[src/rtl/pipeline_stall_controller_pkg.sv]
// Shared types for the pipeline stall/flush sequencer: FSM state encoding,
// register-address width and a stall-reason classification for debug views.
package pipeline_stall_controller_pkg;

   localparam int ADDRESS_PORT_WIDTH = 5;

   typedef enum logic [1:0] {
      HZ_RUN        = 2'd0,
      HZ_LOAD_STALL = 2'd1,
      HZ_MEM_WAIT   = 2'd2
   } hz_state_t;

   typedef enum logic [1:0] {
      STALL_NONE  = 2'd0,
      STALL_LOAD  = 2'd1,
      STALL_MEM   = 2'd2,
      STALL_FETCH = 2'd3
   } stall_reason_t;

endpackage

[src/rtl/pipeline_stall_controller_if.sv]
// Hazard inputs and stage-control outputs exchanged between the RV32I
// pipeline datapath (master) and the stall controller (slave).
interface pipeline_stall_controller_if
   import pipeline_stall_controller_pkg::*;
#(
   parameter int CNT_WIDTH = 16
);

   logic                          ID_EX_MemToReg;
   logic [ADDRESS_PORT_WIDTH-1:0] ID_EX_RD;
   logic [ADDRESS_PORT_WIDTH-1:0] IF_ID_RS1;
   logic [ADDRESS_PORT_WIDTH-1:0] IF_ID_RS2;
   logic                          IF_ID_UsesRS1;
   logic                          IF_ID_UsesRS2;
   logic                          BranchTaken;
   logic                          Jump;
   logic                          IMemValid;
   logic                          DMemReq;
   logic                          DMemAck;

   logic                          PC_EN;
   logic                          IF_ID_EN;
   logic                          ID_EX_EN;
   logic                          EX_MEM_EN;
   logic                          MEM_WB_EN;
   logic                          IF_ID_Flush;
   logic                          ID_EX_Flush;
   logic [CNT_WIDTH-1:0]          StallCount;
   logic [CNT_WIDTH-1:0]          FlushCount;
   logic                          MemTimeout;

   modport master (
      output ID_EX_MemToReg, ID_EX_RD, IF_ID_RS1, IF_ID_RS2,
             IF_ID_UsesRS1, IF_ID_UsesRS2, BranchTaken, Jump,
             IMemValid, DMemReq, DMemAck,
      input  PC_EN, IF_ID_EN, ID_EX_EN, EX_MEM_EN, MEM_WB_EN,
             IF_ID_Flush, ID_EX_Flush, StallCount, FlushCount, MemTimeout
   );

   modport slave (
      input  ID_EX_MemToReg, ID_EX_RD, IF_ID_RS1, IF_ID_RS2,
             IF_ID_UsesRS1, IF_ID_UsesRS2, BranchTaken, Jump,
             IMemValid, DMemReq, DMemAck,
      output PC_EN, IF_ID_EN, ID_EX_EN, EX_MEM_EN, MEM_WB_EN,
             IF_ID_Flush, ID_EX_Flush, StallCount, FlushCount, MemTimeout
   );

endinterface

[src/rtl/pipeline_stall_controller_load_use_detector.sv]
// Combinational load-use compare between the load in EX and the sources of
// the instruction in ID. x0 never creates a dependency.
module load_use_detector
   import pipeline_stall_controller_pkg::*;
(
   input  logic                          ID_EX_MemToReg,
   input  logic [ADDRESS_PORT_WIDTH-1:0] ID_EX_RD,
   input  logic [ADDRESS_PORT_WIDTH-1:0] IF_ID_RS1,
   input  logic [ADDRESS_PORT_WIDTH-1:0] IF_ID_RS2,
   input  logic                          IF_ID_UsesRS1,
   input  logic                          IF_ID_UsesRS2,
   output logic                          LoadUse
);

   logic rs1_hit;
   logic rs2_hit;

   assign rs1_hit = IF_ID_UsesRS1 && (ID_EX_RD == IF_ID_RS1);
   assign rs2_hit = IF_ID_UsesRS2 && (ID_EX_RD == IF_ID_RS2);
   assign LoadUse = ID_EX_MemToReg && (ID_EX_RD != '0) && (rs1_hit || rs2_hit);

endmodule

[src/rtl/pipeline_stall_controller.sv]
// Central sequencer for the 5-stage RV32I pipeline: stage-register enables,
// bubble/squash flushes, load-use stalls, data-memory wait freeze, saturating
// stall/flush counters and a sticky memory-timeout flag.
module pipeline_stall_controller
   import pipeline_stall_controller_pkg::*;
#(
   parameter int LOAD_STALL_CYCLES = 1,
   parameter int MEM_TIMEOUT       = 255,
   parameter int CNT_WIDTH         = 16
) (
   input logic                          CLK,
   input logic                          Reset,
   pipeline_stall_controller_if.slave   bus
);

   localparam logic [1:0] ST_RUN        = HZ_RUN;
   localparam logic [1:0] ST_LOAD_STALL = HZ_LOAD_STALL;
   localparam logic [1:0] ST_MEM_WAIT   = HZ_MEM_WAIT;

   localparam int BUB_W  = $clog2(LOAD_STALL_CYCLES + 1);
   localparam int WAIT_W = $clog2(MEM_TIMEOUT + 1);

   localparam logic [BUB_W-1:0]  BUB_LAST = BUB_W'(LOAD_STALL_CYCLES);
   localparam logic [WAIT_W-1:0] WAIT_MAX = WAIT_W'(MEM_TIMEOUT);
   localparam logic [WAIT_W-1:0] WAIT_ONE = WAIT_W'(1);

   // Enable vector order: {PC, IF/ID, ID/EX, EX/MEM, MEM/WB}
   localparam logic [4:0] EN_ALL   = 5'b11111;
   localparam logic [4:0] EN_NONE  = 5'b00000;
   localparam logic [4:0] EN_LOAD  = 5'b00111;
   localparam logic [4:0] EN_FETCH = 5'b01111;
   // Flush vector order: {IF_ID_Flush, ID_EX_Flush}
   localparam logic [1:0] FL_NONE  = 2'b00;
   localparam logic [1:0] FL_LOAD  = 2'b01;
   localparam logic [1:0] FL_FETCH = 2'b10;
   localparam logic [1:0] FL_RESET = 2'b11;

   logic                 load_use;
   logic                 mem_stall;
   logic [1:0]           state_q, state_d;
   logic [BUB_W-1:0]     bub_q, bub_d;
   logic [WAIT_W-1:0]    wait_q, wait_d;
   logic                 timeout_set;
   logic                 timeout_q;
   logic [4:0]           en_dec, en_out;
   logic [1:0]           fl_dec, fl_out;
   logic [CNT_WIDTH-1:0] stall_cnt_q;
   logic [CNT_WIDTH-1:0] flush_cnt_q;

   function automatic logic [CNT_WIDTH-1:0] sat_inc(input logic [CNT_WIDTH-1:0] v);
      return (&v) ? v : v + 1'b1;
   endfunction

   load_use_detector u_load_use (
      .ID_EX_MemToReg (bus.ID_EX_MemToReg),
      .ID_EX_RD       (bus.ID_EX_RD),
      .IF_ID_RS1      (bus.IF_ID_RS1),
      .IF_ID_RS2      (bus.IF_ID_RS2),
      .IF_ID_UsesRS1  (bus.IF_ID_UsesRS1),
      .IF_ID_UsesRS2  (bus.IF_ID_UsesRS2),
      .LoadUse        (load_use)
   );

   assign mem_stall = bus.DMemReq && !bus.DMemAck;

   // Output decode and next-state selection; memory freeze outranks all else
   always_comb begin
      en_dec      = EN_ALL;
      fl_dec      = FL_NONE;
      state_d     = state_q;
      bub_d       = bub_q;
      wait_d      = wait_q;
      timeout_set = 1'b0;
      case (state_q)
         ST_MEM_WAIT: begin
            if (bus.DMemAck) begin
               state_d = ST_RUN;
            end else begin
               en_dec = EN_NONE;
               if (wait_q < WAIT_MAX) wait_d = wait_q + 1'b1;
               timeout_set = (wait_d >= WAIT_MAX);
            end
         end
         ST_LOAD_STALL: begin
            if (mem_stall) begin
               // Remaining bubbles are dropped; the hazard is re-checked after the wait
               en_dec      = EN_NONE;
               state_d     = ST_MEM_WAIT;
               wait_d      = WAIT_ONE;
               timeout_set = (WAIT_ONE >= WAIT_MAX);
            end else begin
               en_dec = EN_LOAD;
               fl_dec = FL_LOAD;
               bub_d  = bub_q + 1'b1;
               if (bub_d == BUB_LAST) state_d = ST_RUN;
            end
         end
         default: begin
            if (mem_stall) begin
               en_dec      = EN_NONE;
               state_d     = ST_MEM_WAIT;
               wait_d      = WAIT_ONE;
               timeout_set = (WAIT_ONE >= WAIT_MAX);
            end else if (load_use) begin
               // A branch/jump in ID is ignored here and re-resolved after the bubble
               en_dec = EN_LOAD;
               fl_dec = FL_LOAD;
               if (LOAD_STALL_CYCLES > 1) begin
                  state_d = ST_LOAD_STALL;
                  bub_d   = BUB_W'(1);
               end
            end else if (bus.BranchTaken || bus.Jump) begin
               fl_dec = FL_FETCH;
            end else if (!bus.IMemValid) begin
               en_dec = EN_FETCH;
               fl_dec = FL_FETCH;
            end
         end
      endcase
   end

   assign en_out = Reset ? en_dec : EN_NONE;
   assign fl_out = Reset ? fl_dec : FL_RESET;

   assign bus.PC_EN       = en_out[4];
   assign bus.IF_ID_EN    = en_out[3];
   assign bus.ID_EX_EN    = en_out[2];
   assign bus.EX_MEM_EN   = en_out[1];
   assign bus.MEM_WB_EN   = en_out[0];
   assign bus.IF_ID_Flush = fl_out[1];
   assign bus.ID_EX_Flush = fl_out[0];
   assign bus.StallCount  = stall_cnt_q;
   assign bus.FlushCount  = flush_cnt_q;
   assign bus.MemTimeout  = timeout_q;

   // FSM, bubble/wait counters, saturating performance counters, sticky timeout
   always_ff @(posedge CLK) begin
      if (!Reset) begin
         state_q     <= ST_RUN;
         bub_q       <= '0;
         wait_q      <= '0;
         stall_cnt_q <= '0;
         flush_cnt_q <= '0;
         timeout_q   <= 1'b0;
      end else begin
         state_q <= state_d;
         bub_q   <= bub_d;
         wait_q  <= wait_d;
         if (!en_out[4]) stall_cnt_q <= sat_inc(stall_cnt_q);
         if (|fl_out)    flush_cnt_q <= sat_inc(flush_cnt_q);
         if (timeout_set) timeout_q <= 1'b1;
      end
   end

endmodule
[src/flat_wrapper.sv]
// flat-port wrapper written by rule: the top's interface ports become plain ports
module pipeline_stall_controller_flat import pipeline_stall_controller_pkg::*;
#(
   parameter int LOAD_STALL_CYCLES = 1,
   parameter int MEM_TIMEOUT       = 255,
   parameter int CNT_WIDTH         = 16
)
  (CLK, Reset, bus_ID_EX_MemToReg, bus_ID_EX_RD, bus_IF_ID_RS1, bus_IF_ID_RS2, bus_IF_ID_UsesRS1, bus_IF_ID_UsesRS2, bus_BranchTaken, bus_Jump, bus_IMemValid, bus_DMemReq, bus_DMemAck, bus_PC_EN, bus_IF_ID_EN, bus_ID_EX_EN, bus_EX_MEM_EN, bus_MEM_WB_EN, bus_IF_ID_Flush, bus_ID_EX_Flush, bus_StallCount, bus_FlushCount, bus_MemTimeout);
  pipeline_stall_controller_if #(.CNT_WIDTH(CNT_WIDTH)) bus_i ();
  input logic CLK;
  input logic Reset;
  input wire logic [$bits(bus_i.ID_EX_MemToReg)-1:0] bus_ID_EX_MemToReg;
  input wire logic [$bits(bus_i.ID_EX_RD)-1:0] bus_ID_EX_RD;
  input wire logic [$bits(bus_i.IF_ID_RS1)-1:0] bus_IF_ID_RS1;
  input wire logic [$bits(bus_i.IF_ID_RS2)-1:0] bus_IF_ID_RS2;
  input wire logic [$bits(bus_i.IF_ID_UsesRS1)-1:0] bus_IF_ID_UsesRS1;
  input wire logic [$bits(bus_i.IF_ID_UsesRS2)-1:0] bus_IF_ID_UsesRS2;
  input wire logic [$bits(bus_i.BranchTaken)-1:0] bus_BranchTaken;
  input wire logic [$bits(bus_i.Jump)-1:0] bus_Jump;
  input wire logic [$bits(bus_i.IMemValid)-1:0] bus_IMemValid;
  input wire logic [$bits(bus_i.DMemReq)-1:0] bus_DMemReq;
  input wire logic [$bits(bus_i.DMemAck)-1:0] bus_DMemAck;
  output wire logic [$bits(bus_i.PC_EN)-1:0] bus_PC_EN;
  output wire logic [$bits(bus_i.IF_ID_EN)-1:0] bus_IF_ID_EN;
  output wire logic [$bits(bus_i.ID_EX_EN)-1:0] bus_ID_EX_EN;
  output wire logic [$bits(bus_i.EX_MEM_EN)-1:0] bus_EX_MEM_EN;
  output wire logic [$bits(bus_i.MEM_WB_EN)-1:0] bus_MEM_WB_EN;
  output wire logic [$bits(bus_i.IF_ID_Flush)-1:0] bus_IF_ID_Flush;
  output wire logic [$bits(bus_i.ID_EX_Flush)-1:0] bus_ID_EX_Flush;
  output wire logic [$bits(bus_i.StallCount)-1:0] bus_StallCount;
  output wire logic [$bits(bus_i.FlushCount)-1:0] bus_FlushCount;
  output wire logic [$bits(bus_i.MemTimeout)-1:0] bus_MemTimeout;
  assign bus_i.ID_EX_MemToReg = bus_ID_EX_MemToReg;
  assign bus_i.ID_EX_RD = bus_ID_EX_RD;
  assign bus_i.IF_ID_RS1 = bus_IF_ID_RS1;
  assign bus_i.IF_ID_RS2 = bus_IF_ID_RS2;
  assign bus_i.IF_ID_UsesRS1 = bus_IF_ID_UsesRS1;
  assign bus_i.IF_ID_UsesRS2 = bus_IF_ID_UsesRS2;
  assign bus_i.BranchTaken = bus_BranchTaken;
  assign bus_i.Jump = bus_Jump;
  assign bus_i.IMemValid = bus_IMemValid;
  assign bus_i.DMemReq = bus_DMemReq;
  assign bus_i.DMemAck = bus_DMemAck;
  assign bus_PC_EN = bus_i.PC_EN;
  assign bus_IF_ID_EN = bus_i.IF_ID_EN;
  assign bus_ID_EX_EN = bus_i.ID_EX_EN;
  assign bus_EX_MEM_EN = bus_i.EX_MEM_EN;
  assign bus_MEM_WB_EN = bus_i.MEM_WB_EN;
  assign bus_IF_ID_Flush = bus_i.IF_ID_Flush;
  assign bus_ID_EX_Flush = bus_i.ID_EX_Flush;
  assign bus_StallCount = bus_i.StallCount;
  assign bus_FlushCount = bus_i.FlushCount;
  assign bus_MemTimeout = bus_i.MemTimeout;
  pipeline_stall_controller #(.LOAD_STALL_CYCLES(LOAD_STALL_CYCLES), .MEM_TIMEOUT(MEM_TIMEOUT), .CNT_WIDTH(CNT_WIDTH)) u_core (.CLK(CLK), .Reset(Reset), .bus(bus_i));
endmodule
[config.mk]
export PLATFORM = ihp-sg13g2
export DESIGN_NAME = pipeline_stall_controller_flat
export DESIGN_NICKNAME = d
export VERILOG_FILES = /design/src/rtl/pipeline_stall_controller_pkg.sv /design/src/rtl/pipeline_stall_controller_if.sv /design/src/rtl/pipeline_stall_controller_load_use_detector.sv /design/src/rtl/pipeline_stall_controller.sv /design/src/flat_wrapper.sv
export SDC_FILE = /design/constraint.sdc
export NUM_CORES = 1
export LEC_CHECK = 0
export BUFFER_PORTS_ARGS = -buffer_cell sg13g2_buf_4
export CAP_MARGIN = 10
export CORE_UTILIZATION = 30
export CTS_CLUSTER_SIZE = 7
export DETAILED_ROUTE_END_ITERATION = 6
export HOLD_SLACK_MARGIN = 0.02
export PLACE_DENSITY = 0.58
export SYNTH_ARGS = -nofsm -noshare
export SYNTH_HDL_FRONTEND = slang
export SYNTH_SLANG_ARGS = --single-unit
[constraint.sdc]
create_clock -name CLK -period 1.8 [get_ports CLK]
set_input_delay 0.36 -clock CLK [delete_from_list [all_inputs] [get_ports CLK]]
set_output_delay 0.36 -clock CLK [all_outputs]
set_load 0.05 [all_outputs]
[ihp-sg13g2_excerpts/config.mk]
# From ihp-sg13g2/config.mk (excerpt)
# A value set with ?= is a default, which the design's own settings replace.
export DONT_USE_CELLS += \
sg13g2_lgcp_1 \
sg13g2_sighold \
sg13g2_slgcp_1 \
sg13g2_dfrbp_2
export IO_PLACER_V ?= Metal2
export IO_PLACER_H ?= Metal3
export MIN_ROUTING_LAYER    ?= Metal2
export MAX_ROUTING_LAYER    ?= Metal5
[ihp-sg13g2_excerpts/tech.lef]
# From ihp-sg13g2/lef/sg13g2_tech.lef (excerpt)
LAYER Metal2
  TYPE ROUTING ;
  DIRECTION VERTICAL ;
  PITCH 0.48 ;
  WIDTH 0.20 ;
END Metal2
LAYER Metal3
  TYPE ROUTING ;
  DIRECTION HORIZONTAL ;
  PITCH 0.42 ;
  WIDTH 0.20 ;
END Metal3
LAYER Metal4
  TYPE ROUTING ;
  DIRECTION VERTICAL ;
  PITCH 0.48 ;
  WIDTH 0.20 ;
END Metal4
LAYER Metal5
  TYPE ROUTING ;
  DIRECTION HORIZONTAL ;
  PITCH 0.42 ;
  WIDTH 0.20 ;
END Metal5
# From ihp-sg13g2/lef/sg13g2_stdcell.lef (excerpt)
SITE CoreSite
  CLASS CORE ;
  SIZE 0.48 BY 3.78 ;
END CoreSite
[ihp-sg13g2_excerpts/setRC.tcl]
# From ihp-sg13g2/setRC.tcl (excerpt)
# Resistance in kohm and capacitance in pF, per um of wire. Final timing uses extracted values instead.
set_layer_rc -layer Metal2 -resistance 2.53519E-03 -capacitance 1.69121E-04
set_layer_rc -layer Metal3 -resistance 1.54329E-03 -capacitance 1.82832E-04
set_layer_rc -layer Metal4 -resistance 6.31424E-04 -capacitance 1.66454E-04
set_layer_rc -layer Metal5 -resistance 6.84051E-04 -capacitance 8.57431E-05
set_wire_rc -signal -resistance 2.07259E-03 -capacitance 1.73072E-04
set_wire_rc -clock -resistance 2.48603E-03 -capacitance 1.44812E-04
[ihp-sg13g2_excerpts/cells.lib]
/* An excerpt, not the whole library; the values are those that the flow read. Cells: for some kinds
   of gate, the type with the most total area after synthesis of the first run. Some cells of the
   worst setup path after layout of the first run are included. Delay tables are given for some arcs
   of that path. Of an arc's conditions, only those that set its delay on the path are kept. Other
   cells, attributes and tables are omitted. */
/* ihp-sg13g2/lib/sg13g2_stdcell_typ_1p20V_25C.lib */
library (sg13g2_stdcell_typ_1p20V_25C) {
  delay_model : table_lookup;
  capacitive_load_unit (1,pf);
  leakage_power_unit : "1pW";
  time_unit : "1ns";
  voltage_unit : "1V";
  input_threshold_pct_fall : 50;
  input_threshold_pct_rise : 50;
  nom_temperature : 25;
  nom_voltage : 1.2;
  output_threshold_pct_fall : 50;
  output_threshold_pct_rise : 50;
  slew_lower_threshold_pct_fall : 20;
  slew_lower_threshold_pct_rise : 20;
  slew_upper_threshold_pct_fall : 80;
  slew_upper_threshold_pct_rise : 80;
  operating_conditions (sg13g2_stdcell_typ_1p20V_25C) {
    process : 1;
    temperature : 25;
    voltage : 1.2;
  }
  lu_table_template (TIMING_DELAY_7x7ds1) {
    variable_1 : input_net_transition;
    variable_2 : total_output_net_capacitance;
  }
  cell (sg13g2_a21o_1) {
    area : 12.7008;
    cell_leakage_power : 158.296;
    pin (X) {
      direction : "output";
      function : "((A1*A2)+B1)";
    }
    pin (A1) {
      direction : "input";
      capacitance : 0.00271758;
    }
    pin (A2) {
      direction : "input";
      capacitance : 0.00280734;
    }
    pin (B1) {
      direction : "input";
      capacitance : 0.00263163;
    }
  }
  cell (sg13g2_dfrbpq_1) {
    area : 48.9888;
    cell_leakage_power : 510.516;
    pin (Q) {
      direction : "output";
      function : "IQ";
    }
    pin (CLK) {
      direction : "input";
      capacitance : 0.00276968;
    }
    pin (D) {
      direction : "input";
      capacitance : 0.00141962;
    }
    pin (RESET_B) {
      direction : "input";
      capacitance : 0.00508666;
    }
    ff (IQ,IQN) {
      clear : "RESET_B'";
      clocked_on : "CLK";
      next_state : "D";
    }
  }
  cell (sg13g2_nand3_1) {
    area : 9.072;
    cell_leakage_power : 87.1848;
    pin (Y) {
      direction : "output";
      function : "!(A*B*C)";
    }
    pin (A) {
      direction : "input";
      capacitance : 0.00287977;
    }
    pin (B) {
      direction : "input";
      capacitance : 0.00300949;
    }
    pin (C) {
      direction : "input";
      capacitance : 0.00297917;
    }
  }
  cell (sg13g2_o21ai_1) {
    area : 9.072;
    cell_leakage_power : 126.64;
    pin (Y) {
      direction : "output";
      function : "!((A1+A2)*B1)";
      timing () {
        related_pin : "A2";
        timing_sense : negative_unate;
        timing_type : combinational;
        cell_fall (TIMING_DELAY_7x7ds1) {
          index_1 ("0.0186, 0.0966, 0.174, 0.3294, 0.6408, 1.263, 2.5074");
          index_2 ("0.001, 0.0234, 0.039, 0.0648, 0.108, 0.18, 0.3");
          values ( \
            "0.0393224, 0.133673, 0.19786, 0.304057, 0.481726, 0.777599, 1.27088", \
            "0.0625656, 0.168741, 0.233757, 0.340186, 0.518086, 0.81456, 1.30742", \
            "0.0752713, 0.197652, 0.26575, 0.373535, 0.551716, 0.848064, 1.34173", \
            "0.0903018, 0.244209, 0.320506, 0.435625, 0.617644, 0.914489, 1.40805", \
            "0.105905, 0.314431, 0.408094, 0.540585, 0.739224, 1.04678, 1.54334", \
            "0.119384, 0.412472, 0.536391, 0.703169, 0.938571, 1.28172, 1.80436", \
            "0.127418, 0.532428, 0.707497, 0.935265, 1.23622, 1.65535, 2.25106" \
          );
        }
      }
    }
    pin (A1) {
      direction : "input";
      capacitance : 0.00337155;
    }
    pin (A2) {
      direction : "input";
      capacitance : 0.0033406;
    }
    pin (B1) {
      direction : "input";
      capacitance : 0.00320963;
    }
  }
  cell (sg13g2_xor2_1) {
    area : 14.5152;
    pin (X) {
      direction : "output";
      function : "(A^B)";
      timing () {
        related_pin : "A";
        timing_sense : positive_unate;
        timing_type : combinational;
        when : "!B";
        cell_fall (TIMING_DELAY_7x7ds1) {
          index_1 ("0.0186, 0.0966, 0.174, 0.3294, 0.6408, 1.263, 2.5074");
          index_2 ("0.001, 0.0234, 0.039, 0.0648, 0.108, 0.18, 0.3");
          values ( \
            "0.0876569, 0.14919, 0.184604, 0.242274, 0.338195, 0.498148, 0.764441", \
            "0.116582, 0.179129, 0.214719, 0.272396, 0.368409, 0.528318, 0.794548", \
            "0.136023, 0.200303, 0.236138, 0.293985, 0.390034, 0.549977, 0.81617", \
            "0.163493, 0.231387, 0.267732, 0.325972, 0.422253, 0.582286, 0.848592", \
            "0.200369, 0.275194, 0.312101, 0.370525, 0.467085, 0.627113, 0.893646", \
            "0.24492, 0.331652, 0.371307, 0.431074, 0.527331, 0.686868, 0.953072", \
            "0.297372, 0.403567, 0.447461, 0.510673, 0.610219, 0.771022, 1.03849" \
          );
        }
      }
    }
    pin (A) {
      direction : "input";
      capacitance : 0.00574527;
    }
    pin (B) {
      direction : "input";
      capacitance : 0.00513561;
    }
  }
}
# Cells and area after synthesis of the first run, for the excerpt's cell types
# synth_cells_by_type
lib_cell	n	area_um2
dfrbpq_1	42	2057.5
nand3_1	27	244.9
a21o_1	19	241.3
o21ai_1	23	208.7
xor2_1	8	116.1
types not in the excerpt (25)	194	1837.9
all cells	313	4706.5

# Slew, load and delay along the final worst setup path of the first run
# With extracted wires. A load is pins plus wire; the timer also models wire resistance, so a delay can differ from the table's value at that load.
# layout_launch
kind	input-to-output
port_arrival_ns	0.3600
# layout_arcs
lib_cell	arc	edge_in_out	wire_delay_in_ns	input_slew_ns	fanout	load_cap_pF	cell_delay_ns	out_arrival_ns
buf_4	A to X	fall to fall	0.0000	0.0001	3	0.0176	0.0649	0.4250
xor2_1	A to X	fall to fall	0.0002	0.0270	1	0.0079	0.1098	0.5350
nor4_2	B to Y	fall to rise	0.0001	0.0646	2	0.0092	0.1708	0.7059
a22oi_1	A1 to Y	rise to fall	0.0000	0.1386	2	0.0165	0.1664	0.8723
buf_1	A to X	fall to fall	0.0003	0.1312	4	0.0161	0.1330	1.0056
nor2_1	A to Y	fall to rise	0.0000	0.0601	2	0.0090	0.1030	1.1087
o21ai_1	A2 to Y	rise to fall	0.0001	0.0932	1	0.0040	0.0757	1.1845
and2_1	B to X	fall to fall	0.0000	0.0487	1	0.0044	0.0840	1.2686
buf_4	A to X	fall to fall	0.0000	0.0256	1	0.0608	0.1056	1.3742
# layout_capture
arrival_time_ns	1.3766
required_ns	1.4400
slack_ns	0.0634

==> results.md, run 1 <==
* Status: finished clean
* Number of synthesis warnings at 1
* DIE AREA at 0.0257 mm2
* Crit path capture type: output port
* I/O pin total at 65
* RSZ-0062 raised after global routing: no
* Pins Over Slew Limit at 0
* Final setup viols at 0
* Area grow syn2layout at 29.9%
* Reg-to-Reg End: u_core.bus.FlushCount[1]$_SDFFE_PN0P_
* Post-Route Setup TNS at 0 ps
* Nets at 460
* Least-Margin Pin Slew at 298 ps
* Routed via count at 2426
* Gate Count Post-Synth at 313
* Slew margin rel. at 0.881
* Clk buf depth at 2
* Min-delay src: Reset
* CP bufs+invs at 3
* Routed WL at 9880 um
* Leak pwr at 583 nW
* CP max stage cell: nor4_2
* Max Fanout on Critical Path at 4
* Distinct cell type count after synthesis at 30
* Initial DRC Count at 158
* R2r setup slk at 320 ps
* Final instance area at 0.00611 mm2
* Pin count of the biggest net entering global routing at 9
* Grt total ovfl at 0
* Vias in the first global route at 2533
* Port Buffer Count at 64
* # Taps at 0
* Fill count at 988
* Die W at 160 um
* Syn Area/Cell at 15.0 um2
* Yosys reg bits at 42
* Post-synth top area cell: dfrbpq_1
* Antenna Nets Post-Route at 0
* Reg-to-Reg Start: u_core.bus.FlushCount[5]$_SDFFE_PN0P_
* Synth Flop Type: dfrbpq_1
* Critical path's most frequent cell: buf_4
* WL Metal4 at 260 um
* Hold Crit Depth at 2
* Final Hold Fails at 0
* H-tree depth at 3
* Power per standard cell area at 319 mW/mm2
* Clock skew at 4.99 ps
* CP cell instances: buf_4, xor2_1, nor4_2, a22oi_1, buf_1, nor2_1, o21ai_1, and2_1, buf_4
* Die height at 160 um
* Vias per cell at 5.53
* Max rail drop VDD at 2.35 mV
* Initial Util at 0.312
* Initial antenna violation count at 0
* Later-pin clock latency in the skew report at 230 ps
* Share of cells above drive strength 1 at 0.182
* CTS tree: done
* Placed inst area at 0.00595 mm2
* Synth top area share at 0.437
* Hold buffers post-CTS at 0
* Num Clock Sinks at 42
* Ant diodes at 0
* DP Wirelength at 8060 um
* Multi-input gate area at 0.00234 mm2
* Synth top cells by count: dfrbpq_1, inv_1, nor2_1
* Worst setup SP type: input pin
* Max-fanout violation count at 0
* Arr. time, crit path at 1380 ps
* Floorplan row count at 32
* Clock-pin slew on the worst setup and hold paths at 50 ps
* CP delay by family, top: simple AND/OR/NAND/NOR gates
* Worst reg2reg path depth at 8
* Fin crit share at 0.965
* CP required at 1440 ps
* Tmin final at 1740 ps
* Destination of the worst hold path: u_core.wait_q[0]$_SDFFE_PN0P_
* # Max-Cap Violations at 0
* Post-CTS Setup Bufs at 0
* Register area at 0.00206 mm2
* WL Metal2 at 5590 um
* Seq/Total Area, Yosys at 0.437
* Peak Freq at 576 MHz
* Pre-antenna DRT Iters at 4
* Metal3 WL at 4030 um
* Hold Path Class: input pin to flip-flop
* Routed len/inst at 22.5 um
* Largest cells by area after synthesis: dfrbpq_1, nand3_1, a21o_1
* CP Class: input pin to output port
* Cell Area, Synth at 0.00471 mm2
* Final Wtd Congestion at 0.480
* First-pass GRT wire length at 15900 um
* # DRC at 0
* CTS Buf Count at 9
* Clock root buffer master: buf_4
* Post-cts resize count at 0
* Core area at 0.0151 mm2
* Largest stage delay on the critical path at 170 ps
* Most frequent cell after synthesis: dfrbpq_1
* Global Route Usage Sum at 0.0539
[metrics by stage]
| step | std cells | worst slack [ps] | util | hold slack, ps | total power (W) |
|---|---|---|---|---|---|
| floorplan | 354 | 198 | - | 285 | 0.00145 |
| global placement | 424 | 106 | 0.394 | 304 | 0.00154 |
| detailed placement | 424 | 76.2 | 0.394 | 305 | 0.00154 |
| CTS | 439 | 76.4 | 0.405 | 277 | 0.00197 |
| global route | 439 | 11.5 | 0.405 | 260 | 0.00203 |
| finish | 439 | 63.5 | 0.405 | 286 | 0.00195 |
[routing by layer]
layer,vias up,GRT usage,part of all wire
Metal3,45,0.0798,0.41
Metal4,0,0,0.026
Metal5,-,0,0
Metal2,1049,0.143,0.57
Metal1,1332,-,-
[registers in the layout, indices dropped and copies added (netlist names)]
signal,count
u_core.bus.FlushCount,16
u_core.bus.StallCount,16
u_core.wait_q,8
u_core.bus.MemTimeout,1
u_core.state_q,1
[placed cells by master, fill, tap and decap left out, types with 5 or more instances in the layout]
master / netlist / routed
inv_1: 32 / 38
buf_4: 2 / 73
xor2_1: 8 / 8
buf_1: 9 / 15
dfrbpq_1: 42 / 42
nand3_1: 27 / 27
nor3_1: 8 / 8
and3_1: 7 / 7
and2_1: 21 / 21
nor2_1: 28 / 28
nand4_1: 12 / 12
o21ai_1: 23 / 23
and4_1: 5 / 5
a21o_1: 19 / 19
nand2_1: 10 / 10
a21oi_1: 26 / 26
mux2_1: 10 / 10
tiehi: 1 / 42
[area by class of cell]
type	instances	share of cell area
tie cells	42	0.0499
clock buffers	9	0.0214
inverters	32	0.0285
repair buffers	83	0.176
multi-input cells	225	0.383
clock inverters	6	0.00534
flip-flops and latches	42	0.336
[worst max-delay path by stage]
| stage | start | to | slack, ps | depth (start not counted) |
|---|---|---|---|---|
| after floorplan | bus_DMemReq | bus_PC_EN | 200 | 5 |
| after global placement | bus_ID_EX_RD[1] | bus_IF_ID_EN | 110 | 9 |
| after detailed placement | bus_ID_EX_RD[0] | bus_IF_ID_EN | 80 | 9 |
| after CTS | bus_ID_EX_RD[0] | bus_IF_ID_EN | 80 | 9 |
| after global routing | bus_ID_EX_RD[1] | bus_IF_ID_EN | 10 | 9 |
| final | bus_ID_EX_RD[0] | bus_IF_ID_EN | 60 | 9 |
[cells by family after synthesis]
group / share of synthesized area
simple gates: 0.256
compound gates: 0.166
buf+inv: 0.0640
flops: 0.437
xor+xnor: 0.0370
mux: 0.0386
other cells: 0.00154
[where the power goes]
part	switching [W]	internal [W]
logic	0.000136	0.0000936
registers	0.0000138	0.00128
clock network	0.000229	0.000194
total	0.000380	0.00157
Power figures use the tool's default switching activity.
==> inputs of run 2 (changes only) <==
- CORE_MARGIN: not set -> 22
==> run 2 against run 1 <==
  * First-iteration DRC count is 47% lower
  * Non-clock buffer count decreased by 1
  * Largest cell class unchanged
  * Critical endpoint is now bus_IF_ID_Flush
  * Highest routed layer unchanged
  * Clock power decreased by 1%
  * Flip-flop and latch count is the same
  * Core utilization is essentially flat
  * Critical path depth shrank 2
  * Sequential power is essentially flat
  * Largest power group unchanged
  * Combinational power barely moved
==> results.md, run 2 (synthesized netlist as in run 1, its figures left out) <==
* Status: finished clean
* Die height at 169 um
* Die W at 169 um
* Vias in the first global route at 2460
* DP Wirelength at 8150 um
* CP Class: input pin to output port
* Initial DRC Count at 83
* Top Layer Used: Metal4
* Dpl cells at 423
* Post-cts resize count at 0
* Clock root buffer master: buf_4
* Pin count of the biggest net entering global routing at 9
* Post-route setup slack at 123 ps
* I/O pin total at 65
* # DRC at 0
* Worst reg2reg path depth at 9
* Initial antenna violation count at 0
* Post-CTS Setup Bufs at 0
* Most frequent cells in the layout: buf_4, dfrbpq_1, tiehi
* Routed len/inst at 22.7 um
* Final Wtd Congestion at 0.501
* First-pass GRT wire length at 15800 um
* Antenna Nets Post-Route at 0
* Core area at 0.0151 mm2
* Placed inst area at 0.00595 mm2
* Metal3 WL at 4090 um
* Final instance area at 0.00611 mm2
* # Max-Cap Violations at 0
* Pre-antenna DRT Iters at 4
* WL Metal4 at 186 um
* RSZ-0062 raised after global routing: no
* Final Hold Fails at 0
* Fin crit share at 0.932
* Final setup viols at 0
* Arr. time, crit path at 1320 ps
* Power, Total at 0.00194 W
* DIE AREA at 0.0286 mm2
* Share of cells above drive strength 1 at 0.185
* Clock skew at 4.04 ps
* Tmin final at 1680 ps
* Clk buf depth at 2
* CP endpoint: bus_IF_ID_Flush
* Max Fanout on Critical Path at 5
* H-tree depth at 3
* R2r setup slk at 310 ps
* Non-Filler Instances at 438
* Hold Path Class: input pin to flip-flop
* Peak Freq at 596 MHz
* Num Clock Sinks at 42
* Reg-to-Reg Start: u_core.bus.FlushCount[5]$_SDFFE_PN0P_
* Grt total ovfl at 0
* # Taps at 0
* Max-fanout violation count at 0
* Least-Margin Pin Slew at 307 ps
* Power per standard cell area at 318 mW/mm2
* Initial Util at 0.312
* Max rail drop VDD at 5.65 mV
* Ant diodes at 0
* Post-Route Setup TNS at 0 ps
* CTS Buf Count at 9
* Global Route Usage Sum at 0.0483
* Nets at 459
* Later-pin clock latency in the skew report at 230 ps
* Routed via count at 2375
* Slew margin rel. at 0.878
* Crit path capture type: output port
* Vias per cell at 5.42
* Area grow syn2layout at 29.8%
* Hold buffers post-CTS at 0
* Placement Setup Slack at 94.1 ps
* Worst setup SP type: input pin
* Reg-to-Reg End: u_core.bus.FlushCount[2]$_SDFFE_PN0P_
* Routed WL at 9960 um
* Floorplan row count at 32
* Port Buffer Count at 64
* CP Launch Point: bus_ID_EX_RD[1]
* Leak pwr at 586 nW
* CTS tree: done
* Clock-pin slew on the worst setup and hold paths at 40 ps
* CP required at 1440 ps
* Commonest non-fill, non-tap cell in the layout: buf_4
* WL Metal2 at 5690 um
* Pins Over Slew Limit at 0
-- run 2: worst min path at each step --
stage,start,endpoint,slack [ps],cells past startpoint
detailed placement,u_core.wait_q[3]$_SDFFE_PN0P_,u_core.wait_q[3]$_SDFFE_PN0P_,310,2
floorplan,u_core.wait_q[6]$_SDFFE_PN0P_,u_core.wait_q[6]$_SDFFE_PN0P_,290,2
CTS,Reset,u_core.bus.FlushCount[14]$_SDFFE_PN0P_,310,2
global route,Reset,u_core.bus.FlushCount[14]$_SDFFE_PN0P_,290,2
finish,Reset,u_core.bus.FlushCount[14]$_SDFFE_PN0P_,320,2
global placement,u_core.wait_q[4]$_SDFFE_PN0P_,u_core.wait_q[4]$_SDFFE_PN0P_,300,2
-- run 2: per-layer routing --
layer   up-vias  track usage
Metal1     1332            -
Metal5        -            0
Metal2     1014        0.129
Metal4        0            0
Metal3       29       0.0713
-- run 2: per-stage QoR --
step | hold slack [ps] | utilization
2_1_floorplan | 285 | -
3_3_place_gp | 304 | 0.394
3_5_place_dp | 312 | 0.394
4_1_cts | 308 | 0.405
5_1_grt | 294 | 0.405
6_report | 320 | 0.405
-- run 2: power by group --
part / switching (W) / total [W] / internal, W
Clock: 0.000224 / 0.000418 / 0.000194
Combinational: 0.000137 / 0.000231 / 0.0000938
Sequential: 0.0000140 / 0.00129 / 0.00128
-- run 2: cell type report --
cell class                      count  area [um2]
Clock buffer                        9         131
Clock inverter                      6        32.7
Multi-Input combinational cell    225        2340
Timing Repair Buffer               82        1070
Inverter                           32         174
Fill cell                         973        8990
Sequential cell                    42        2060
Tie cell                           42         305
-- run 2: critical path, cell delays in order --
cell and delay, ps:
buf_4 70, xor2_1 120, nor4_2 70, a22oi_1 220, nor2_1 110, o21ai_1 170
buf_4 180
==> inputs of run 3 (changes only) <==
==> constraint.sdc (replaced) <==
create_clock -name CLK -period 1.8 [get_ports CLK]
set_input_delay 0.18 -clock CLK [delete_from_list [all_inputs] [get_ports CLK]]
set_output_delay 0.18 -clock CLK [all_outputs]
set_load 0.05 [all_outputs]
==> run 3 against run 2 <==
  * Critical path type is now flip-flop to flip-flop
  * Setup slack improved by 110 ps
  * First-iteration DRC count decreased by 2.4%
  * Critical endpoint is now u_core.bus.StallCount[2]$_SDFFE_PN0P_
  * Global-route usage increased by 0.15 points
  * Clock skew increased by 0.73 ps
==> results.md, run 3 (synthesized netlist as in run 1, its figures left out) <==
* Status: finished clean
* Initial antenna violation count at 0
* Pins Over Slew Limit at 0
* Max-fanout violation count at 0
* Peak Freq at 638 MHz
* Vias per cell at 5.47
* Global Route Usage Sum at 0.0498
* Pin count of the biggest net entering global routing at 9
* Final Hold Fails at 0
* Final instance area at 0.00608 mm2
* Floorplan row count at 32
* Grt total ovfl at 0
* Clock root buffer master: buf_4
* RSZ-0062 raised after global routing: no
* Area grow syn2layout at 29.2%
* # Taps at 0
* Leak pwr at 587 nW
* Vias in the first global route at 2468
* Hold Crit Depth at 2
* Post-Route Setup TNS at 0 ps
* Initial DRC Count at 81
* Ant diodes at 0
* Crit path capture type: flip-flop
* # Max-Cap Violations at 0
* Power, Total at 0.00194 W
* Pre-antenna DRT Iters at 4
* # DRC at 0
* Top Layer Used: Metal4
* Antenna Nets Post-Route at 0
* CTS tree: done
* Post-CTS Setup Bufs at 0
* Power per standard cell area at 318 mW/mm2
* Nets at 456
* Arr. time, crit path at 1680 ps
* CTS Buf Count at 9
* Least-Margin Pin Slew at 458 ps
* WL Metal4 at 89 um
* Worst reg2reg path depth at 7
* Most frequent cells in the layout: buf_4, dfrbpq_1, tiehi
* Post-cts resize count at 0
* Clock skew at 4.77 ps
* H-tree depth at 3
* Final Wtd Congestion at 0.501
* Clk buf depth at 2
* WL Metal2 at 5710 um
* DIE AREA at 0.0286 mm2
* Hold buffers post-CTS at 0
* Tmin final at 1570 ps
* Die height at 169 um
* Hold Path Class: input pin to flip-flop
* Num Clock Sinks at 42
* Routed WL at 10100 um
* Routed len/inst at 23.2 um
* Share of cells above drive strength 1 at 0.177
* Routed via count at 2378
* Core area at 0.0151 mm2
* Port Buffer Count at 64
* I/O pin total at 65
* Die W at 169 um
* Clock-pin slew on the worst setup and hold paths at 50 ps
* First-pass GRT wire length at 16200 um
* Final setup viols at 0
* Later-pin clock latency in the skew report at 230 ps
* Worst setup SP type: flip-flop
* Fin crit share at 0.871
* Metal3 WL at 4280 um
* Initial Util at 0.312
* Placed inst area at 0.00592 mm2
* Max Fanout on Critical Path at 8
* Max rail drop VDD at 2.82 mV
* CP required at 1910 ps
* Commonest non-fill, non-tap cell in the layout: buf_4
* Slew margin rel. at 0.817
* DP Wirelength at 8270 um
* CP Class: flip-flop to flip-flop
[run 3: changes by cell type in the layout (fill, tap and decap cells not counted), sizes merged]
cell,before,now
buf,91,88
[run 3: layout make-up]
cell class              count  area (um2)
flip-flops and latches     42        2060
tie cells                  42         305
fillers                   966        9020
inverters                  32         174
multi-input cells         225        2340
repair buffers             79        1040
clock buffers               9         131
clock inverters             6        32.7
[run 3: final timing paths]
check | startpoint | endpoint | slack [ps]
worst min register to register | u_core.wait_q[6]$_SDFFE_PN0P_ | u_core.wait_q[6]$_SDFFE_PN0P_ | 330
worst min-delay path | Reset | u_core.wait_q[0]$_SDFFE_PN0P_ | 130
worst max-delay path | u_core.bus.StallCount[0]$_SDFFE_PN0P_ | u_core.bus.StallCount[2]$_SDFFE_PN0P_ | 230
worst max register to register | u_core.bus.StallCount[0]$_SDFFE_PN0P_ | u_core.bus.StallCount[2]$_SDFFE_PN0P_ | 230
[run 3: power by group]
part	internal, W	switching [W]	total, W
Clock	0.000194	0.000220	0.000414
Combinational	0.0000903	0.000136	0.000227
Sequential	0.00128	0.0000146	0.00129
[run 3: critical path, stage by stage (launching register included)]
cell,delay (ps)
dfrbpq_1,220
and3_1,120
nand2_1,100
nor2_1,120
a221oi_1,410
buf_2,230
nand3_1,110
mux2_1,150
[run 3: metrics by stage]
step | worst slack, ps | cells | utilization | hold WS (ps)
global placement | 205 | 420 | 0.392 | 303
CTS | 213 | 435 | 0.403 | 123
detailed placement | 162 | 420 | 0.392 | 317
floorplan | 378 | 354 | - | 285
finish | 232 | 435 | 0.403 | 131
global route | 63.5 | 435 | 0.403 | 115
[run 3: routing by layer]
metal / vias to the layer above / track usage
Metal5: - / 0
Metal1: 1319 / -
Metal4: 0 / 0
Metal3: 23 / 0.0774
Metal2: 1036 / 0.128
